==> src/rtl/semaforo_pkg.sv <==
`default_nettype none
// ============================================================================
// Module      : semaforo_pkg
// Description : Shared lamp patterns, fault codes, monitor states and the
//               lamp-pattern legality check for the traffic-light monitor.
// Revision    : 1.0 - initial release
// ============================================================================
package semaforo_pkg;

  // Lamp bit order: {redA, yellowA, greenA, redB, yellowB, greenB}
  localparam logic [5:0] GREEN_RED  = 6'b001100;
  localparam logic [5:0] YELLOW_RED = 6'b010100;
  localparam logic [5:0] RED_GREEN  = 6'b100001;
  localparam logic [5:0] RED_YELLOW = 6'b100010;
  localparam logic [5:0] ALL_OFF    = 6'b000000;
  localparam logic [5:0] YELLOW_ON  = 6'b010010;
  localparam logic [5:0] ALL_RED    = 6'b100100;

  typedef enum logic [1:0] {
    FC_NONE    = 2'b00,
    FC_ILLEGAL = 2'b01,
    FC_STUCK   = 2'b10
  } fault_code_t;

  typedef enum logic [1:0] {
    MONITOR = 2'b00,
    PENDING = 2'b01,
    FAULT   = 2'b10
  } monitor_state_t;

  // ALL_RED is only ever produced by this stage; the controller never emits it.
  function automatic logic is_legal(input logic [5:0] pattern);
    case (pattern)
      GREEN_RED, YELLOW_RED, RED_GREEN, RED_YELLOW, ALL_OFF, YELLOW_ON: return 1'b1;
      default:                                                          return 1'b0;
    endcase
  endfunction

endpackage
`default_nettype wire

==> src/rtl/semaforo_conflict_monitor_if.sv <==
`default_nettype none
// ============================================================================
// Module      : semaforo_conflict_monitor_if
// Description : Lamp bus between the light controller, the conflict monitor
//               and the software fault-clear path.
// Revision    : 1.0 - initial release
// ============================================================================
interface semaforo_conflict_monitor_if;

  logic [5:0] lamps_in;
  logic       clr_fault;
  logic [5:0] lamps_out;
  logic       fault;
  logic [1:0] fault_code;

  // Controller / software side
  modport master (
    output lamps_in,
    output clr_fault,
    input  lamps_out,
    input  fault,
    input  fault_code
  );

  // Monitor side
  modport slave (
    input  lamps_in,
    input  clr_fault,
    output lamps_out,
    output fault,
    output fault_code
  );

endinterface
`default_nettype wire

==> src/rtl/semaforo_flasher.sv <==
`default_nettype none
// ============================================================================
// Module      : semaforo_flasher
// Description : Fault flasher. Alternates YELLOW_ON / ALL_OFF with each phase
//               lasting FLASH_HALF cycles. Exposes the pattern the lamp
//               register must load at the coming edge so the lamp drive
//               stays a single register.
// Revision    : 1.0 - initial release
// ============================================================================
module semaforo_flasher
  import semaforo_pkg::*;
#(
  parameter int FLASH_HALF = 1
) (
  input  wire logic       clock,
  input  wire logic       reset,
  input  wire logic       enable,
  input  wire logic       restart,
  output logic [5:0]      pattern_next
);

  localparam int CNT_W = $clog2(FLASH_HALF + 1);
  localparam logic [CNT_W-1:0] c_LAST = CNT_W'(FLASH_HALF - 1);

  logic [CNT_W-1:0] r_cnt;
  logic             r_phase;   // 0: yellow phase, 1: dark phase
  logic             w_wrap;

  assign w_wrap       = (r_cnt == c_LAST);
  // Phase that will be current after this edge while the flasher runs
  assign pattern_next = (r_phase ^ w_wrap) ? ALL_OFF : YELLOW_ON;

  // Phase timer: restart parks on the first yellow cycle
  always_ff @(posedge clock or negedge reset) begin
    if (!reset) begin
      r_cnt   <= '0;
      r_phase <= 1'b0;
    end else if (restart) begin
      r_cnt   <= '0;
      r_phase <= 1'b0;
    end else if (enable) begin
      if (w_wrap) begin
        r_cnt   <= '0;
        r_phase <= ~r_phase;
      end else begin
        r_cnt   <= r_cnt + CNT_W'(1);
      end
    end
  end

endmodule
`default_nettype wire

==> src/rtl/semaforo_conflict_monitor.sv <==
`default_nettype none
// ============================================================================
// Module      : semaforo_conflict_monitor
// Description : Safety stage between the traffic-light controller and the
//               lamp drivers. Passes legal patterns with one cycle of
//               latency, forces all-red on illegal patterns, and latches
//               confirmed conflict or stuck faults into a flashing-yellow
//               mode until software clears it.
// Revision    : 1.0 - initial release
// ============================================================================
module semaforo_conflict_monitor
  import semaforo_pkg::*;
#(
  parameter int CONFLICT_CYCLES = 2,
  parameter int MAX_DWELL       = 6,
  parameter int FLASH_HALF      = 1
) (
  input  wire logic                  clock,
  input  wire logic                  reset,
  semaforo_conflict_monitor_if.slave bus
);

  // Counter ranges: conf reaches CONFLICT_CYCLES, dwell reaches MAX_DWELL+1
  localparam int CONF_W = $clog2(CONFLICT_CYCLES + 1);
  localparam int DWELL_W = $clog2(MAX_DWELL + 2);
  localparam logic [CONF_W-1:0]  c_CONF_MAX  = CONF_W'(CONFLICT_CYCLES);
  localparam logic [DWELL_W-1:0] c_DWELL_MAX = DWELL_W'(MAX_DWELL + 1);

  monitor_state_t     r_state, w_state_next;
  logic [CONF_W-1:0]  r_conf_cnt, w_conf_next, w_conf_inc;
  logic [DWELL_W-1:0] r_dwell_cnt, w_dwell_next, w_dwell_inc, w_dwell_new;
  logic [5:0]         r_prev;
  logic [5:0]         r_lamps, w_lamps_next;
  logic               r_fault, w_fault_next;
  fault_code_t        r_code, w_code_next, w_cause;
  logic               w_enter_fault;
  logic               w_legal, w_same, w_stuck, w_conf_hit, w_clear;
  logic [5:0]         w_flash_next;

  assign w_legal     = is_legal(bus.lamps_in);
  assign w_same      = (bus.lamps_in == r_prev) && (bus.lamps_in != ALL_OFF);
  assign w_dwell_inc = (r_dwell_cnt == c_DWELL_MAX) ? r_dwell_cnt : r_dwell_cnt + DWELL_W'(1);
  assign w_dwell_new = w_same ? w_dwell_inc : DWELL_W'(1);
  assign w_stuck     = (w_dwell_new == c_DWELL_MAX);
  assign w_conf_inc  = (r_conf_cnt == c_CONF_MAX) ? r_conf_cnt : r_conf_cnt + CONF_W'(1);
  assign w_conf_hit  = (w_conf_inc == c_CONF_MAX);
  assign w_clear     = bus.clr_fault && w_legal;

  semaforo_flasher #(
    .FLASH_HALF (FLASH_HALF)
  ) u_flasher (
    .clock        (clock),
    .reset        (reset),
    .enable       (r_state == FAULT),
    .restart      (w_enter_fault),
    .pattern_next (w_flash_next)
  );

  // State register
  always_ff @(posedge clock or negedge reset) begin
    if (!reset) r_state <= MONITOR;
    else        r_state <= w_state_next;
  end

  // Next-state decision; an illegal sample always outranks the dwell check
  always_comb begin
    w_state_next = r_state;
    case (r_state)
      MONITOR: begin
        if (!w_legal)     w_state_next = (CONFLICT_CYCLES == 1) ? FAULT : PENDING;
        else if (w_stuck) w_state_next = FAULT;
        else              w_state_next = MONITOR;
      end
      PENDING: begin
        if (!w_legal) w_state_next = w_conf_hit ? FAULT : PENDING;
        else          w_state_next = MONITOR;
      end
      FAULT: begin
        if (w_clear) w_state_next = MONITOR;
        else         w_state_next = FAULT;
      end
      default: w_state_next = MONITOR;
    endcase
  end

  // Output and counter next values for the coming edge
  always_comb begin
    w_lamps_next  = r_lamps;
    w_fault_next  = r_fault;
    w_code_next   = r_code;
    w_conf_next   = r_conf_cnt;
    w_dwell_next  = r_dwell_cnt;
    w_enter_fault = 1'b0;
    w_cause       = FC_NONE;
    case (r_state)
      MONITOR: begin
        if (!w_legal) begin
          if (CONFLICT_CYCLES == 1) begin
            w_enter_fault = 1'b1;
            w_cause       = FC_ILLEGAL;
          end else begin
            w_lamps_next = ALL_RED;
            w_conf_next  = CONF_W'(1);
          end
        end else if (w_stuck) begin
          w_enter_fault = 1'b1;
          w_cause       = FC_STUCK;
          w_dwell_next  = w_dwell_new;
        end else begin
          w_lamps_next = bus.lamps_in;
          w_dwell_next = w_dwell_new;
        end
      end
      PENDING: begin
        if (!w_legal) begin
          w_conf_next = w_conf_inc;
          if (w_conf_hit) begin
            w_enter_fault = 1'b1;
            w_cause       = FC_ILLEGAL;
          end else begin
            w_lamps_next = ALL_RED;
          end
        end else begin
          w_lamps_next = bus.lamps_in;
          w_conf_next  = '0;
          w_dwell_next = DWELL_W'(1);
        end
      end
      FAULT: begin
        if (w_clear) begin
          w_fault_next = 1'b0;
          w_code_next  = FC_NONE;
          w_lamps_next = bus.lamps_in;
          w_conf_next  = '0;
          w_dwell_next = DWELL_W'(1);
        end else begin
          w_lamps_next = w_flash_next;
        end
      end
      default: begin
        w_lamps_next = ALL_RED;
      end
    endcase
    // Fault entry starts the flash on yellow and records the first cause
    if (w_enter_fault) begin
      w_fault_next = 1'b1;
      w_code_next  = w_cause;
      w_lamps_next = YELLOW_ON;
    end
  end

  // Registered outputs, counters and previous-sample history
  always_ff @(posedge clock or negedge reset) begin
    if (!reset) begin
      r_lamps     <= ALL_RED;
      r_fault     <= 1'b0;
      r_code      <= FC_NONE;
      r_conf_cnt  <= '0;
      r_dwell_cnt <= '0;
      r_prev      <= ALL_OFF;
    end else begin
      r_lamps     <= w_lamps_next;
      r_fault     <= w_fault_next;
      r_code      <= w_code_next;
      r_conf_cnt  <= w_conf_next;
      r_dwell_cnt <= w_dwell_next;
      r_prev      <= bus.lamps_in;
    end
  end

  assign bus.lamps_out  = r_lamps;
  assign bus.fault      = r_fault;
  assign bus.fault_code = r_code;

endmodule
`default_nettype wire

==> src/flat_wrapper.sv <==
// flat-port wrapper written by rule: the top's interface ports become plain ports
module semaforo_conflict_monitor_flat import semaforo_pkg::*;
#(
  parameter int CONFLICT_CYCLES = 2,
  parameter int MAX_DWELL       = 6,
  parameter int FLASH_HALF      = 1
)
  (clock, reset, bus_lamps_in, bus_clr_fault, bus_lamps_out, bus_fault, bus_fault_code);
  semaforo_conflict_monitor_if bus_i ();
  input  wire logic clock;
  input  wire logic reset;
  input wire logic [$bits(bus_i.lamps_in)-1:0] bus_lamps_in;
  input wire logic [$bits(bus_i.clr_fault)-1:0] bus_clr_fault;
  output wire logic [$bits(bus_i.lamps_out)-1:0] bus_lamps_out;
  output wire logic [$bits(bus_i.fault)-1:0] bus_fault;
  output wire logic [$bits(bus_i.fault_code)-1:0] bus_fault_code;
  assign bus_i.lamps_in = bus_lamps_in;
  assign bus_i.clr_fault = bus_clr_fault;
  assign bus_lamps_out = bus_i.lamps_out;
  assign bus_fault = bus_i.fault;
  assign bus_fault_code = bus_i.fault_code;
  semaforo_conflict_monitor #(.CONFLICT_CYCLES(CONFLICT_CYCLES), .MAX_DWELL(MAX_DWELL), .FLASH_HALF(FLASH_HALF)) u_core (.clock(clock), .reset(reset), .bus(bus_i));
endmodule
==> config.mk <==
export PLATFORM = asap7
export DESIGN_NAME = semaforo_conflict_monitor_flat
export DESIGN_NICKNAME = d
export VERILOG_FILES = /design/src/rtl/semaforo_pkg.sv /design/src/rtl/semaforo_conflict_monitor_if.sv /design/src/rtl/semaforo_flasher.sv /design/src/rtl/semaforo_conflict_monitor.sv /design/src/flat_wrapper.sv
export SDC_FILE = /design/constraint.sdc
export NUM_CORES = 1
export LEC_CHECK = 0
export ABC_AREA = 1
export BUFFER_PORTS_ARGS = -buffer_cell BUFx2_ASAP7_75t_R
export CORE_UTILIZATION = 60
export CORNER = BC
export CTS_BUF_LIST = BUFx8_ASAP7_75t_R
export CTS_CLUSTER_DIAMETER = 8
export CTS_CLUSTER_SIZE = 20
export DETAILED_ROUTE_END_ITERATION = 8
export GPL_ROUTABILITY_DRIVEN = 0
export PLACE_DENSITY = 0.89
export SLEW_MARGIN = 30
export SYNTH_ARGS = -nofsm -noshare
export SYNTH_HDL_FRONTEND = slang
export SYNTH_SLANG_ARGS = --single-unit
==> constraint.sdc <==
# times in ps, capacitances in fF
create_clock -name clock -period 410 [get_ports clock]
set_input_delay 82 -clock clock [delete_from_list [all_inputs] [get_ports clock]]
set_output_delay 82 -clock clock [all_outputs]
set_load 5 [all_outputs]
==> results of run 1 <==
cell families (layout without fill, tap and decap cells):
kind of cell	count (synthesis)	after routing
other	1	23
AO/OA/AOI/OAI	25	25
AND/OR/NAND/NOR	52	52
flip-flops	23	23
buffers and inverters	30	47
XOR/XNOR	7	7
cell type report:
| class | count | area, sq um | share of cell area, % |
|---|---|---|---|
| clock buffers | 3 | 0.525 | 2.19 |
| clock inverters | 1 | 0.0437 | 0.182 |
| inverters | 26 | 1.20 | 4.99 |
| multi-input cells | 84 | 10.0 | 41.8 |
| flip-flops and latches | 23 | 8.72 | 36.4 |
| well taps | 42 | 1.22 | 5.11 |
| tie cells | 23 | 1.01 | 4.20 |
| repair buffers | 17 | 1.24 | 5.17 |
synthesized netlist by cell type:
cell | n | area (sq um)
INVx1 | 24 | 1.05
DFFASRHQNx1 | 23 | 8.72
NAND2x1 | 18 | 1.57
NOR2x1 | 16 | 1.40
OAI21x1 | 11 | 1.28
XNOR2x2 | 6 | 0.962
AO21x1 | 5 | 0.437
AOI21x1 | 5 | 0.583
NOR2x2 | 4 | 0.583
NOR3x1 | 4 | 0.642
AND3x1 | 2 | 0.175
AO31x2 | 2 | 0.467
BUFx6f | 2 | 0.292
NAND2x2 | 2 | 0.292
NAND3x2 | 2 | 0.583
OR2x2 | 2 | 0.175
AND2x2 | 1 | 0.0875
AOI211x1 | 1 | 0.175
BUFx2 | 1 | 0.0729
BUFx4f | 1 | 0.117
INVx2 | 1 | 0.0583
INVx4 | 1 | 0.0875
NOR3x2 | 1 | 0.292
OAI22x1 | 1 | 0.146
TIEHIx1 | 1 | 0.0437
XOR2x2 | 1 | 0.160
flip-flops by register name, summed over array words and instances, names as in the netlist:
| register | flops |
|---|---|
| u_core.bus.fault | 1 |
| u_core.bus.fault_code | 2 |
| u_core.bus.lamps_out | 6 |
| u_core.r_conf_cnt | 2 |
| u_core.r_dwell_cnt | 3 |
| u_core.r_prev | 6 |
| u_core.r_state | 2 |
| u_core.u_flasher.r_phase | 1 |
stage by stage:
stage	hold slack [ps]	instance area, sq um	setup WS [ps]	utilization (%)	power [mW]
2_1_floorplan	38.8	21.4	169	-	0.270
3_3_place_gp	39.8	23.4	146	71.4	0.292
3_5_place_dp	40.6	23.4	142	71.4	0.295
4_1_cts	40.8	24.0	177	73.2	0.354
5_1_grt	41.4	24.0	171	73.2	0.365
6_report	40.6	24.0	176	73.2	0.352
power by group:
| group | internal (mW) | switching, mW |
|---|---|---|
| Clock | 0.0338 | 0.0252 |
| Combinational | 0.0621 | 0.101 |
| Sequential | 0.109 | 0.0208 |
| Total | 0.205 | 0.147 |
metal layers:
layer	up-vias	wire [um]	share of wire, %
M2	651	99	36
M7	-	0	0
M6	0	0	0
M4	14	15	5.4
M3	40	150	54
M5	0	11	4.0
M1	472	-	-
worst max-delay path: stages:
cell,delay [ps]
BUFx2,17
INVx1,19
OAI21x1,13
NAND2x1,11
OAI21x1,14
OAI21x1,26
OAI21x1,39
INVx4,15
NAND2x1,10
OAI21x1,6
worst min-delay path by stage:
stage | start | to
detailed placement | u_core.r_conf_cnt[1] | u_core.r_conf_cnt[1]
floorplan | u_core.r_conf_cnt[1] | u_core.r_conf_cnt[1]
global placement | u_core.r_conf_cnt[1] | u_core.r_conf_cnt[1]
finish | u_core.r_conf_cnt[1] | u_core.r_conf_cnt[1]
global route | u_core.r_conf_cnt[1] | u_core.r_conf_cnt[1]
CTS | u_core.r_conf_cnt[1] | u_core.r_conf_cnt[1]
==> flow_summary.ini, run 1 <==
[power_and_ir_drop]
p_per_area_nw_per_um2 = 14700
ir_worst_vdd_uv = 11200
leakage_nw = 11.4

[route]
drtPass1Iterations = 2
via_per_inst = 5.37
wirelength_um = 277
drt-initial-drc-count = 12
drcViolationCount = 0
drtAntennaViolNets = 0
wire_per_inst_um = 1.26
vias = 1177

[grt]
grtUsagem2_pct = 12.8
grt_util_m4_pct = 1.88
grt_pass1_vias = 1234
m3_usage_pct = 14.4
grt_busiest_layer = M3
gr-usage-all-layers_pct = 6.43
grt-ovfl-total = 0
grt_max_degree = 24
grt_pass1_wl_um = 503

[setup_path]
critPathMaxFanout = 8
crit_path_end = u_core.r_dwell_cnt[2]
path_class = primary input to register
cp.arrival_ps = 254
crit_start = bus_lamps_in[3]
crit_path_start_kind = primary input
cp-end-kind = register
reg2reg_depth = 5
worstReg2RegEnd = u_core.r_dwell_cnt[1]
regToRegStartpoint = u_core.r_state[1]
r2r_slack_ps = 201
required_ps = 431

[placement]
placedCellCount = 215
portBuffers = 17
dp_hpwl_um = 236

[floorplanning]
core_area_sq_um = 32.8
die_h_um = 7.84
ios = 18
fp.dieArea_sq_um = 61.4
dieWidth_um = 7.84
placementRows = 21
start_util_pct = 62.4

[final_layout]
fillers = 161
layout_commonest_cell = INVx1
stdcell_count = 219
drive_above_1_share_pct = 24.3
nNetsFinal = 187
mostFrequentLayoutCells = INVx1 (25), DFFASRHQNx1 (23), TIEHIx1 (23), NAND2x1 (18), BUFx2 (17)
area.growth.synth_to_final_pct = 17.2
n_antenna_cell = 0

[synthesis]
ys_ff_latch = 23
synth_compound_area_share_pct = 15.1
yosysWarnings = 1
synthCells = 138
syn_area_per_cell_sq_um = 0.148
synth_xor_area_share_pct = 5.49
synth_comb_area_leader = simple AND/OR/NAND/NOR gates
synthSimpleGateAreaFrac_pct = 28.4
ys_seq_area_share_pct = 42.6
syn-cell-area_sq_um = 20.5
synth-adder-area-share_pct = 0
synth_cell_type_count = 26

[min_path]
hold_path.class = register to register
holdPathStages = 1

[timing]
rsz0062_at_grt = no
finalMaxSlewViolations = 0
tightestPinTransition_ps = 74.9
post-route-min-period_ps = 234
setup_tns_ps = 0
hold_viol = 0
fmax_ghz = 4.28
setup_viol = 0
slew-limit-headroom_pct = 76.6
fin_crit_sh_pct = 57.0
finClkSkew_ps = 1.74

[clock_tree]
cts_tree = done
clk_pin_slew_worst_paths_ps = 12
hold_buffers = 0
root_buffer = BUFx8
clock_latency_ps = 34
ctsLongestPathBuffers = 2
tritoncts_num_sinks = 23
cts_setup_buffers = 0
cts-buffers-inserted = 3
htreeDepth = 1
cts-resized-gates = 0

[run]
drv_cap = 0

[run_status]
status = finished clean
(Power assumes the default switching activity.)
==> run 2, diff against run 1 <==
--- a/config.mk
+++ b/config.mk
@@ -7,14 +7,14 @@
 export LEC_CHECK = 0
 export ABC_AREA = 1
 export BUFFER_PORTS_ARGS = -buffer_cell BUFx2_ASAP7_75t_R
-export CORE_UTILIZATION = 60
+export CORE_UTILIZATION = 54
 export CORNER = BC
 export CTS_BUF_LIST = BUFx8_ASAP7_75t_R
 export CTS_CLUSTER_DIAMETER = 8
 export CTS_CLUSTER_SIZE = 20
 export DETAILED_ROUTE_END_ITERATION = 8
 export GPL_ROUTABILITY_DRIVEN = 0
-export PLACE_DENSITY = 0.89
+export PLACE_DENSITY = 0.85
 export SLEW_MARGIN = 30
 export SYNTH_ARGS = -nofsm -noshare
 export SYNTH_HDL_FRONTEND = slang
==> constraint.sdc (replaced) <==
# times in ps, capacitances in fF
create_clock -name clock -period 202 [get_ports clock]
set_input_delay 40.4 -clock clock [delete_from_list [all_inputs] [get_ports clock]]
set_output_delay 40.4 -clock clock [all_outputs]
set_load 5 [all_outputs]
==> run 2 against run 1 <==
Effect of this change: worst hold slack lost 29 ps; worst setup slack lost 160 ps; largest power group unchanged; cell count grew 8.7%; global-route usage shrank 0.058 points; highest routed layer unchanged.
==> flow_summary.ini, run 2 (same netlist as run 1, synthesis figures left out) <==
[setup_path]
crit_slowest_cell = DFFASRHQNx1
path_class = register to register
crit_path_start_kind = register
cp-end-kind = register
cp.arrival_ps = 204
cp_slowest_stage_delay_ps = 49
critPathMaxFanout = 8
required_ps = 223
path_cells = INVx1 > AND3x1 > INVx1 > NOR3x1 > NAND2x2 > NAND2x2 > NOR2x2 > NAND2x1

[run]
drv_cap = 0

[floorplanning]
dieWidth_um = 8.15
die_h_um = 8.15
fp.dieArea_sq_um = 66.5
start_util_pct = 56.4
core_area_sq_um = 36.2
placementRows = 22
ios = 18

[route]
m2Wirelength_um = 106
drtPass1Iterations = 3
drcViolationCount = 0
wire_per_inst_um = 1.34
via_per_inst = 5.34
vias = 1271
drt-initial-drc-count = 22
wirelength_um = 320
m4_length_um = 22
drtAntennaViolNets = 0
wl_m3_um = 179

[clock_tree]
cts-resized-gates = 0
cts_tree = done
root_buffer = BUFx8
cts-buffers-inserted = 3
ctsLongestPathBuffers = 2
cts_setup_buffers = 0
tritoncts_num_sinks = 23
htreeDepth = 1
clk_pin_slew_worst_paths_ps = 13
hold_buffers = 0
clock_latency_ps = 35

[timing]
rsz0062_at_grt = no
post-route-min-period_ps = 183
setup_viol = 0
fmax_ghz = 5.47
finClkSkew_ps = 1.77
tightestPinTransition_ps = 78.7
hold_viol = 0
fin_crit_sh_pct = 90.5
slew-limit-headroom_pct = 75.4
finalMaxSlewViolations = 0
setup_slack_ps = 19.1

[power_and_ir_drop]
ir_worst_vdd_uv = 10300
leakage_nw = 13.1
p_per_area_nw_per_um2 = 29300

[grt]
grt-ovfl-total = 0
gr-usage-all-layers_pct = 6.37
grt_pass1_wl_um = 539
grt_busiest_layer = M3
grt_util_m4_pct = 1.55
grt_pass1_vias = 1313
grt_max_degree = 24
m3_usage_pct = 14.9
grtUsagem2_pct = 11.9

[final_layout]
fin_util_pct = 70.6
regArea_sq_um = 8.72
n_antenna_cell = 0
drive_above_1_share_pct = 31.4
multi_input_area_sq_um = 10.0
mostFrequentLayoutCells = INVx1 (24), DFFASRHQNx1 (23), TIEHIx1 (23), NAND2x1 (18), BUFx2 (17)
area.growth.synth_to_final_pct = 25.1
layout_commonest_cell = INVx1
fillers = 173
stdcell_count = 238
nNetsFinal = 204

[placement]
placedCellCount = 234
dp_hpwl_um = 272
portBuffers = 17
place_ws_ps = -3.14

[run_status]
status = finished clean

[min_path]
hold_path.class = primary input to register
run 2: final timing paths:
| kind | depth (start not counted) | endpoint | start | slack [ps] |
|---|---|---|---|---|
| worst max-delay path | 8 | u_core.bus.lamps_out[1] | u_core.r_dwell_cnt[1] | 19 |
| worst min-delay path | 1 | u_core.r_prev[2] | bus_lamps_in[2] | 12 |
| worst max register to register | 8 | u_core.bus.lamps_out[1] | u_core.r_dwell_cnt[1] | 19 |
| worst min register to register | 1 | u_core.r_conf_cnt[0] | u_core.r_conf_cnt[0] | 42 |
| max in group asynchronous | 1 | u_core.bus.lamps_out[5] | reset | 147 |
| min in group asynchronous | 1 | u_core.r_prev[1] | reset | 16 |
run 2: cell type report:
class,instances,share of cell area (%)
Tie cell,23,3.93
Timing Repair Buffer,34,10.9
Multi-Input combinational cell,84,39.1
Clock buffer,3,2.05
Sequential cell,23,34.1
Inverter,26,4.67
Tap cell,44,5.01
Clock inverter,1,0.228
run 2: through the flow:
| step | hold WS, ps | power, mW | area (sq um) | setup TNS (ps) |
|---|---|---|---|---|
| after floorplan | 14.6 | 0.549 | 21.4 | 0 |
| after global placement | 40.6 | 0.621 | 25.0 | -0.396 |
| after detailed placement | 41.9 | 0.631 | 25.0 | -6.20 |
| after CTS | 12.3 | 0.752 | 25.6 | 0 |
| after global routing | 12.1 | 0.770 | 25.6 | 0 |
| final | 12.1 | 0.750 | 25.6 | 0 |
run 2: where the power goes:
group / leakage, nW / internal [mW] / switching (mW)
combinational: 9.97 / 0.150 / 0.219
sequential: 2.65 / 0.220 / 0.0364
clock: 0.489 / 0.0691 / 0.0547
run 2: critical path, delay by kind of cell (launching register included):
kind                   cells  cell delay (ps)
buffers and inverters      2               27
flip-flops                 1               49
AND/OR/NAND/NOR            6               91
run 2: layer usage:
metal  part of all wire (%)  vias to the layer above
M2                       33                      691
M1                        -                      506
M5                      3.8                        0
M6                        0                        0
M7                        0                        -
M4                      6.9                       15
M3                       56                       59
==> run 3, diff against run 2 <==
--- a/config.mk
+++ b/config.mk
@@ -15,6 +15,7 @@
 export DETAILED_ROUTE_END_ITERATION = 8
 export GPL_ROUTABILITY_DRIVEN = 0
 export PLACE_DENSITY = 0.85
+export REMOVE_ABC_BUFFERS = 1
 export SLEW_MARGIN = 30
 export SYNTH_ARGS = -nofsm -noshare
 export SYNTH_HDL_FRONTEND = slang
==> run 3 against run 2 <==
Effect of this change: non-clock buffer count up 2; die area unchanged; largest cell class unchanged; clock skew up 0.96 ps; total power fell by 0.19%; maximum frequency grew 0.56%; clock-buffer cell count unchanged; design area rose by 1.0%; critical path depth unchanged.
==> flow_summary.ini, run 3 (same netlist as run 1, synthesis figures left out) <==
[run_status]
status = finished clean

[power_and_ir_drop]
p_per_area_nw_per_um2 = 28900
pwr-share-seq_pct = 34.1
p_int_mw = 0.438
netSwitchingFraction_pct = 41.4
power_switching_mw = 0.310
p_clk_share_pct = 17.0
power_mw = 0.748
ir_worst_vdd_uv = 9350
leakage_nw = 13.4
pwr-share-comb_pct = 48.8

[setup_path]
cp.arrival_ps = 204
crit_path_start_kind = register
required_ps = 224
critPathMaxFanout = 8
cp-end-kind = register
path_class = register to register

[placement]
portBuffers = 17
dp_hpwl_um = 269
placed_area_sq_um = 25.2

[floorplanning]
ios = 18
fp.dieArea_sq_um = 66.5
core_area_sq_um = 36.2
dieWidth_um = 8.15
placementRows = 22
die_h_um = 8.15
start_util_pct = 56.4

[final_layout]
mostFrequentLayoutCells = INVx1 (24), DFFASRHQNx1 (23), TIEHIx1 (23), NAND2x1 (18)
layout_commonest_cell = INVx1
drive_above_1_share_pct = 32.1
area.growth.synth_to_final_pct = 26.4
final_cell_area_sq_um = 25.9
fin_util_pct = 71.3
nNetsFinal = 206
fillers = 177
n_antenna_cell = 0

[timing]
hold_viol = 0
finClkSkew_ps = 2.74
post-route-min-period_ps = 182
rsz0062_at_grt = no
fmax_ghz = 5.50
finalMaxSlewViolations = 0
slew-limit-headroom_pct = 75.0
setup_viol = 0
hold_ws_ps = 11.2
tightestPinTransition_ps = 79.9
fin_crit_sh_pct = 90.0

[min_path]
hold_path.class = primary input to register

[clock_tree]
hold_buffers = 0
htreeDepth = 1
cts_setup_buffers = 0
cts_tree = done
clock_latency_ps = 36
clk_pin_slew_worst_paths_ps = 15
cts-buffers-inserted = 3
root_buffer = BUFx8
ctsLongestPathBuffers = 2
tritoncts_num_sinks = 23
cts-resized-gates = 0

[grt]
grt_pass1_wl_um = 548
grt_pass1_vias = 1251
gr-usage-all-layers_pct = 6.56
grt_max_degree = 24
grt-ovfl-total = 0

[route]
drtPass1Iterations = 2
drt-initial-drc-count = 31
via_per_inst = 5.31
drtAntennaViolNets = 0
vias = 1275
wire_per_inst_um = 1.32
drcViolationCount = 0
wirelength_um = 316

[run]
drv_cap = 0
## run 3: final cells by class
type	instances	area [sq um]	share of cell area, %
tie cells	23	1.01	3.89
inverters	26	1.20	4.62
repair buffers	36	3.02	11.7
multi-input cells	84	10.0	38.7
clock inverters	1	0.0875	0.338
flip-flops and latches	23	8.72	33.7
clock buffers	3	0.525	2.03
well taps	44	1.28	4.96
## run 3: path summary, 6_finish.rpt
check                      slack (ps)  cells after the start                   from                      end
max                                20                      8  u_core.r_dwell_cnt[1]  u_core.bus.lamps_out[4]
min                                11                      1        bus_lamps_in[5]         u_core.r_prev[5]
max reg2reg                        20                      8  u_core.r_dwell_cnt[1]  u_core.bus.lamps_out[4]
min reg2reg                        41                      1   u_core.r_conf_cnt[1]     u_core.r_conf_cnt[1]
max in group asynchronous         147                      1                  reset  u_core.bus.lamps_out[2]
min in group asynchronous          13                      1                  reset         u_core.r_prev[4]
## run 3: power groups by stage
stage	Sequential, mW	Combinational, mW	Clock, mW
after floorplan	0.262	0.278	0
after global placement	0.258	0.359	0
final	0.255	0.365	0.127
after CTS	0.256	0.367	0.130
after detailed placement	0.260	0.366	0
after global routing	0.258	0.382	0.135
## run 3: per-stage QoR
step | setup WS, ps | std cells | TNS (ps)
after global routing | 13.1 | 240 | 0
final | 20.2 | 240 | 0
after global placement | -0.673 | 236 | -1.33
after detailed placement | -4.27 | 236 | -8.88
after CTS | 20.0 | 240 | 0
after floorplan | 8.04 | 156 | 0
## run 3: critical path, stage by stage (launching register included)
cell and delay [ps]:
DFFASRHQNx1 48, INVx1 17, AND3x1 25, INVx1 10, NOR3x1 15, NAND2x2 10, NAND2x2 21, NOR2x2 13
NAND2x1 9
## run 3: metal layers
layer  global-route usage (%)  vias up  routed length [um]  share of wire, %
M5                       2.47        0                  13               4.1
M6                          0        0                   0                 0
M4                       1.67       16                  19               6.0
M3                       14.8       47                 177                56
M1                          -      510                   -                 -
M2                       12.9      702                 106                34
M7                          0        -                   0                 0
